--- src/rtl/miniled_serial_rx_pkg.sv ---
// miniled_pkg: shared constants, command encoding, FSM state type and scan helper for the MiniLED serial sink.
package miniled_pkg;
   localparam int DATA_W   = 16;
   localparam int CHANNELS = 48;
   localparam int CH_W     = 6;
   localparam int BC_W     = $clog2(DATA_W + 2);
   typedef enum logic [1:0] {CMD_NONE, CMD_DATA, CMD_GLATCH, CMD_CFG} cmd_e;
   typedef enum logic [1:0] {S_IDLE, S_SHIFT, S_LE_HI, S_EMIT} state_e;
   // one-hot {scan4..scan1} -> row 0..3
   function automatic logic [1:0] scan_row(input logic [3:0] s);
      return {s[3] | s[2], s[3] | s[1]};
   endfunction
endpackage

--- src/rtl/miniled_serial_rx_if.sv ---
// miniled_serial_rx_if: panel bus inputs plus tagged-word outputs.
//   slave  : the receiver (reads I_*, drives O_*)
//   master : the bus driver / checker (drives I_*, reads O_*)
interface miniled_serial_rx_if;
   import miniled_pkg::*;
   logic              I_dclk;
   logic              I_sdi;
   logic              I_le;
   logic [3:0]        I_scan;
   logic [DATA_W-1:0] O_word;
   logic              O_word_vld;
   logic [1:0]        O_cmd;
   logic [CH_W-1:0]   O_ch_idx;
   logic [1:0]        O_row;
   logic              O_frame;
   logic              O_err_len;
   logic              O_err_scan;
   modport slave (input I_dclk, I_sdi, I_le, I_scan,
                  output O_word, O_word_vld, O_cmd, O_ch_idx, O_row, O_frame, O_err_len, O_err_scan);
   modport master (output I_dclk, I_sdi, I_le, I_scan,
                   input O_word, O_word_vld, O_cmd, O_ch_idx, O_row, O_frame, O_err_len, O_err_scan);
endinterface

--- src/rtl/miniled_serial_rx_sync_edge.sv ---
// sync_edge: 2-FF synchronizer with a third stage for rise/fall strobes.
//   I_clk, I_rst_n : clock, async active-low reset
//   d    : asynchronous inputs      q    : synchronized level
//   rise : one-cycle rise strobe    fall : one-cycle fall strobe
module sync_edge #(
   parameter int         W       = 1,
   parameter logic [W-1:0] RST_VAL = '0
) (
   input  logic         I_clk,
   input  logic         I_rst_n,
   input  logic [W-1:0] d,
   output logic [W-1:0] q,
   output logic [W-1:0] rise,
   output logic [W-1:0] fall
);
   logic [W-1:0] s1, s3;
   always_ff @(posedge I_clk or negedge I_rst_n)
      if (!I_rst_n) {s1, q, s3} <= {3{RST_VAL}};
      else          {s1, q, s3} <= {d, s1, q};
   assign rise = q & ~s3;
   assign fall = ~q & s3;
endmodule

--- src/rtl/miniled_serial_rx.sv ---
// miniled_serial_rx: oversampling sink for the MiniLED LE/DCLK/SDI/scan bus; emits one tagged word per LE pulse.
//   I_clk, I_rst_n : 50 MHz system clock, async active-low reset
//   bus (slave)    : I_dclk/I_sdi/I_le/I_scan in; O_word, O_word_vld, O_cmd, O_ch_idx,
//                    O_row, O_frame, O_err_len, O_err_scan out
module miniled_serial_rx
   import miniled_pkg::*;
(
   input logic               I_clk,
   input logic               I_rst_n,
   miniled_serial_rx_if.slave bus
);
   localparam logic [BC_W-1:0] BC_FULL = BC_W'(DATA_W);
   localparam logic [BC_W-1:0] BC_MAX  = BC_W'(DATA_W + 1);
   localparam logic [CH_W-1:0] CH_LAST = CH_W'(CHANNELS - 1);
   logic [6:0]        sq, rise, fall;
   logic              dclk_r, le_r, le_f, sdi;
   logic [3:0]        scan;
   state_e            state;
   logic [DATA_W-1:0] shreg;
   logic [BC_W-1:0]   bit_cnt;
   logic [1:0]        le_cnt;
   logic [CH_W-1:0]   ch_cnt;
   logic              unused_sync;
   // bit map {scan[3:0], sdi, le, dclk}; scan resets to scan1 so reset itself is not a scan error
   sync_edge #(.W(7), .RST_VAL(7'b0001_000)) u_sync (
      .I_clk   (I_clk),
      .I_rst_n (I_rst_n),
      .d       ({bus.I_scan, bus.I_sdi, bus.I_le, bus.I_dclk}),
      .q       (sq),
      .rise    (rise),
      .fall    (fall)
   );
   assign dclk_r      = rise[0];
   assign le_r        = rise[1];
   assign le_f        = fall[1];
   assign sdi         = sq[2];
   assign scan        = sq[6:3];
   assign unused_sync = ^{sq[1:0], rise[6:2], fall[6:2], fall[0]};
   always_ff @(posedge I_clk or negedge I_rst_n)
      if (!I_rst_n) begin
         state          <= S_IDLE;
         shreg          <= '0;
         bit_cnt        <= '0;
         le_cnt         <= '0;
         ch_cnt         <= '0;
         bus.O_word     <= '0;
         bus.O_word_vld <= 1'b0;
         bus.O_cmd      <= CMD_NONE;
         bus.O_ch_idx   <= '0;
         bus.O_row      <= '0;
         bus.O_frame    <= 1'b0;
         bus.O_err_len  <= 1'b0;
         bus.O_err_scan <= 1'b0;
      end else begin
         bus.O_word_vld <= 1'b0;
         bus.O_frame    <= 1'b0;
         bus.O_err_len  <= 1'b0;
         if ($onehot(scan)) bus.O_row <= scan_row(scan);
         else bus.O_err_scan <= 1'b1;
         case (state)
            // a DCLK rise coinciding with LE rise is shifted before entering LE_HI
            S_IDLE, S_SHIFT: begin
               if (dclk_r) begin
                  shreg   <= {shreg[DATA_W-2:0], sdi};
                  bit_cnt <= (bit_cnt == BC_MAX) ? bit_cnt : bit_cnt + 1'b1;
               end
               state <= le_r ? S_LE_HI : dclk_r ? S_SHIFT : state;
            end
            // DCLK edges under LE only measure the pulse width; bit_cnt stays frozen
            S_LE_HI: begin
               if (dclk_r && le_cnt != 2'd3) le_cnt <= le_cnt + 1'b1;
               if (le_f) state <= S_EMIT;
            end
            S_EMIT: begin
               bus.O_word     <= shreg;
               bus.O_word_vld <= 1'b1;
               bus.O_cmd      <= le_cnt;  // pulse width in DCLK edges is the command code
               bus.O_ch_idx   <= ch_cnt;
               bus.O_frame    <= le_cnt == CMD_GLATCH;
               bus.O_err_len  <= le_cnt != CMD_NONE && bit_cnt != BC_FULL;
               ch_cnt         <= le_cnt == CMD_GLATCH ? '0 :
                                 le_cnt != CMD_DATA ? ch_cnt :
                                 ch_cnt == CH_LAST ? '0 : ch_cnt + 1'b1;
               bit_cnt        <= '0;
               le_cnt         <= '0;
               state          <= S_IDLE;
            end
         endcase
      end
endmodule

--- src/flat_wrapper.sv ---
// flat-port wrapper written by rule: the top's interface ports become plain ports
module miniled_serial_rx_flat import miniled_pkg::*;
  (I_clk, I_rst_n, bus_I_dclk, bus_I_sdi, bus_I_le, bus_I_scan, bus_O_word, bus_O_word_vld, bus_O_cmd, bus_O_ch_idx, bus_O_row, bus_O_frame, bus_O_err_len, bus_O_err_scan);
  miniled_serial_rx_if bus_i ();
  input logic I_clk;
  input logic I_rst_n;
  input wire logic [$bits(bus_i.I_dclk)-1:0] bus_I_dclk;
  input wire logic [$bits(bus_i.I_sdi)-1:0] bus_I_sdi;
  input wire logic [$bits(bus_i.I_le)-1:0] bus_I_le;
  input wire logic [$bits(bus_i.I_scan)-1:0] bus_I_scan;
  output wire logic [$bits(bus_i.O_word)-1:0] bus_O_word;
  output wire logic [$bits(bus_i.O_word_vld)-1:0] bus_O_word_vld;
  output wire logic [$bits(bus_i.O_cmd)-1:0] bus_O_cmd;
  output wire logic [$bits(bus_i.O_ch_idx)-1:0] bus_O_ch_idx;
  output wire logic [$bits(bus_i.O_row)-1:0] bus_O_row;
  output wire logic [$bits(bus_i.O_frame)-1:0] bus_O_frame;
  output wire logic [$bits(bus_i.O_err_len)-1:0] bus_O_err_len;
  output wire logic [$bits(bus_i.O_err_scan)-1:0] bus_O_err_scan;
  assign bus_i.I_dclk = bus_I_dclk;
  assign bus_i.I_sdi = bus_I_sdi;
  assign bus_i.I_le = bus_I_le;
  assign bus_i.I_scan = bus_I_scan;
  assign bus_O_word = bus_i.O_word;
  assign bus_O_word_vld = bus_i.O_word_vld;
  assign bus_O_cmd = bus_i.O_cmd;
  assign bus_O_ch_idx = bus_i.O_ch_idx;
  assign bus_O_row = bus_i.O_row;
  assign bus_O_frame = bus_i.O_frame;
  assign bus_O_err_len = bus_i.O_err_len;
  assign bus_O_err_scan = bus_i.O_err_scan;
  miniled_serial_rx u_core (.I_clk(I_clk), .I_rst_n(I_rst_n), .bus(bus_i));
endmodule
--- config.mk ---
export PLATFORM = asap7
export DESIGN_NAME = miniled_serial_rx_flat
export DESIGN_NICKNAME = d
export VERILOG_FILES = /design/src/rtl/miniled_serial_rx_pkg.sv /design/src/rtl/miniled_serial_rx_if.sv /design/src/rtl/miniled_serial_rx_sync_edge.sv /design/src/rtl/miniled_serial_rx.sv /design/src/flat_wrapper.sv
export SDC_FILE = /design/constraint.sdc
export NUM_CORES = 1
export LEC_CHECK = 0
export ABC_CLOCK_PERIOD_IN_PS = 570
export BUFFER_PORTS_ARGS = -buffer_cell BUFx2_ASAP7_75t_R
export CAP_MARGIN = 10
export CORE_MARGIN = 1
export CORE_UTILIZATION = 60
export CORNER = TC
export CTS_BUF_LIST = BUFx16f_ASAP7_75t_R
export DETAILED_ROUTE_END_ITERATION = 8
export GPL_ROUTABILITY_DRIVEN = 0
export GPL_TIMING_DRIVEN = 0
export PLACE_DENSITY = 0.92
export SETUP_SLACK_MARGIN = 40.0
export SLEW_MARGIN = 30
export SYNTH_ARGS = -nofsm -noshare
export SYNTH_HDL_FRONTEND = slang
export SYNTH_SLANG_ARGS = --single-unit
--- constraint.sdc ---
# times in ps, capacitances in fF
create_clock -name I_clk -period 570 [get_ports I_clk]
set_input_delay 114 -clock I_clk [delete_from_list [all_inputs] [get_ports I_clk]]
set_output_delay 114 -clock I_clk [all_outputs]
set_load 5 [all_outputs]
==> results.cfg <==
[route]
route.vias.total = 3074
dr.pass1.iters = 5
wire_per_inst_um = 1.506
detail_route.drc_violations = 0
detail_route.wirelength_um = 759
final_antenna_net_count = 0
avgViaCountPerCell = 6.099
drt_iter0_markers = 122

[setup_path]
path_max_fanout = 3
path_cells = INVx1, BUFx2
path_class = reg2out
critPathTopFamily = flip-flops
timing.critical_path.buf_inv = 2
worst_path_largest_cell_delay_ps = 65
capturing_element_type_of_the_critical_path = output port
timing.reg2reg.worst_path_depth = 5
worst_path_max_delay_cell = DFFASRHQNx1_ASAP7_75t_R
req_time_crit_path_ps = 456
worst-endpoint-arrival_ps = 167
startpoint_type = flop
cp_num_cells = 2

[final_layout]
antenna_cells = 0
area_growth_pct = 25.48
post_route_cells_drive_above_1_share_pct = 31.05
final_net_count = 442
fillers = 396
multi_input_area_sq_um = 15.38
layoutNonFillerInstCount = 504
area.sequential_sq_um = 29.19

[sta]
time_the_worst_path_needs_with_i_o_delays_and_setup_ps = 280.8
setup_repair_after_global_routing_missed_its_margin = false
report.final.slew_viol_count = 0
finalHoldViolCount = 0
fmax_mhz = 3562
finalSetupViolations = 0
max-slew-margin-rel_pct = 77.73
worstMarginPinSlew_ps = 71.27
finalSetupTns_ps = 0
clock_skew_ps = 6.013
period_share_pct = 49.26

[global_route]
grt.overflow.total = 0
grt_start_max_net_pins = 33
grt_pass1_vias = 2935
grt_usage_pct = 8.312
grt_pass1_wl_mm = 1.323

[status]
status = complete, no violations

[die]
core_area_sq_um = 79.87
fp.dieArea_sq_um = 120.8
io_pins = 39
die_h_um = 10.99
starting_utilization_of_the_core_area_pct = 60.75
row_count = 33
die_w_um = 10.99

[logic_synthesis]
yosysUniqueCellTypes = 30
synth-seq-cells = 77
synthesis.area_per_instance_sq_um = 0.1586
summed_instance_area_of_the_synthesized_netlist_sq_um = 48.52
post_synthesis_cell_count = 306
synth-seq-area-share_pct = 60.16
synth_async_sr_flop_share_pct = 100.0
synth_flop_cell = DFFASRHQNx1_ASAP7_75t_R
synthesis_warnings = 1

[power_and_ir_drop]
share_comb_of_total_power_pct = 33.6
total_power_mw = 0.6560
power.leakage_nw = 43.57
p_sw_mw = 0.2347
power_report.internal_total_mw = 0.4212
clock_network_fraction_of_total_power_pct = 28.3
vdd.ir_drop.worst_uv = 3451
p_sw_share_pct = 35.78
seqPwrFrac_pct = 38.1
power-per-cell-area_nw_per_um2 = 10770

[clocking]
clkLatencyLatePin_ps = 49
clk_transition_reported_paths_ps = 12
clock-root-buffer = BUFx16f_ASAP7_75t_R
tritoncts = done
cts_sinks = 77
cts_buffers = 9
cts_hold_buffers = 0
clockBufferDepth = 2
cts.repair_timing.setup_buffer_count = 0
htree_num_levels = 3
post_cts_resized = 0

[placement]
dp.cells = 488
port_buffers = 38
dp.final_hpwl_um = 563.4

[min_path]
holdCritPathClass = reg2reg
hold-path-cell-count = 1

[run]
cap_violations = 0
sequential cells by signal, summed over array words and instances (netlist names):
name,cells
u_core.ch_cnt,6
u_core.bus.O_frame,1
u_core.bus.O_word,16
u_core.u_sync.s3,2
u_core.state,2
u_core.bit_cnt,5
u_core.shreg,16
u_core.bus.O_cmd,2
u_core.u_sync.s1,7
u_core.bus.O_err_len,1
u_core.le_cnt,2
u_core.bus.O_row,2
u_core.bus.O_err_scan,1
u_core.bus.O_word_vld,1
u_core.bus.O_ch_idx,6
u_core.u_sync.q,7
layout make-up:
type                    count  area share, %
clock inverters             7          1.317
flip-flops and latches     77          47.94
plain buffers              14          1.964
inverters                  61          4.454
tie cells                  77          5.532
well taps                  66          3.161
clock buffers               9          4.741
multi-input cells         153          25.26
repair buffers             40          5.627
per-layer routing:
layer | wire length [um] | GRT usage (%) | vias to the layer above
M6 | 0 | 0 | 0
M5 | 22 | 3.056 | 0
M2 | 270 | 18.02 | 1727
M3 | 400 | 17.09 | 175
M1 | - | - | 1148
M4 | 65 | 2.743 | 24
M7 | 0 | 0 | -
cell families after synthesis:
family | synth area share (%)
flip-flops | 60.16
other | 0.09014
AO/OA/AOI/OAI | 17.19
buffers and inverters | 8.053
AND/OR/NAND/NOR | 13.52
XOR/XNOR | 0.9916
Yosys cell counts, types with 5 or more instances:
library cell,count,area share (%)
OA21x2_ASAP7_75t_R,31,6.5
AND2x2_ASAP7_75t_R,19,3.4
NAND2x1_ASAP7_75t_R,26,4.7
OR4x1_ASAP7_75t_R,5,1.1
DFFASRHQNx1_ASAP7_75t_R,77,60
OR3x1_ASAP7_75t_R,7,1.3
AND3x1_ASAP7_75t_R,6,1.1
AOI21x1_ASAP7_75t_R,17,4.1
AO21x1_ASAP7_75t_R,13,2.3
INVx1_ASAP7_75t_R,58,5.2
BUFx2_ASAP7_75t_R,10,1.5
power by group through the flow:
stage | registers (mW) | logic (mW) | clock network (mW)
2_1_floorplan | 0.248 | 0.175 | 0
3_3_place_gp | 0.252 | 0.215 | 0
3_5_place_dp | 0.253 | 0.220 | 0
4_1_cts | 0.251 | 0.221 | 0.186
5_1_grt | 0.254 | 0.231 | 0.192
6_report | 0.250 | 0.220 | 0.186
metrics by stage:
step           hold slack [ps]  util [%]  worst slack [ps]  instance area [sq um]
2_1_floorplan            46.63         -             335.7                  51.85
4_1_cts                  47.23     76.23             291.3                  60.89
3_3_place_gp             46.65     70.79             261.9                  56.54
3_5_place_dp             47.39     71.61             313.8                  57.20
5_1_grt                  47.74     76.23             283.2                  60.89
6_report                 46.89     76.23             289.2                  60.89
placed cells by master (no fill, tap or decap), types with 3 or more instances in the layout:
cell type and instances:
BUFx16f_ASAP7_75t_R 11, BUFx3_ASAP7_75t_R 3, OAI21x1_ASAP7_75t_R 4, OR3x1_ASAP7_75t_R 7
TIEHIx1_ASAP7_75t_R 77, BUFx2_ASAP7_75t_R 47, AND2x2_ASAP7_75t_R 19, NOR2x1_ASAP7_75t_R 3
AO21x1_ASAP7_75t_R 13, OA211x2_ASAP7_75t_R 4, INVx2_ASAP7_75t_R 5, OR4x1_ASAP7_75t_R 5
INVx1_ASAP7_75t_R 58, AOI21x1_ASAP7_75t_R 17, NAND2x1_ASAP7_75t_R 26, AO22x1_ASAP7_75t_R 3
AND3x1_ASAP7_75t_R 6, OA21x2_ASAP7_75t_R 31, DFFASRHQNx1_ASAP7_75t_R 77
path summary, 6_finish.rpt:
path,from,slack [ps],to
min reg2reg,u_core.u_sync.s1[4],47,u_core.u_sync.q[4]
max reg2reg,u_core.state[1],316,u_core.shreg[7]
min in group asynchronous,I_rst_n,71,u_core.bus.O_cmd[1]
max,u_core.bus.O_row[1],289,bus_O_row[1]
max in group asynchronous,I_rst_n,405,u_core.bus.O_word[9]
min,u_core.u_sync.s1[4],47,u_core.u_sync.q[4]
Note: power is estimated with default switching activity, not from simulation.
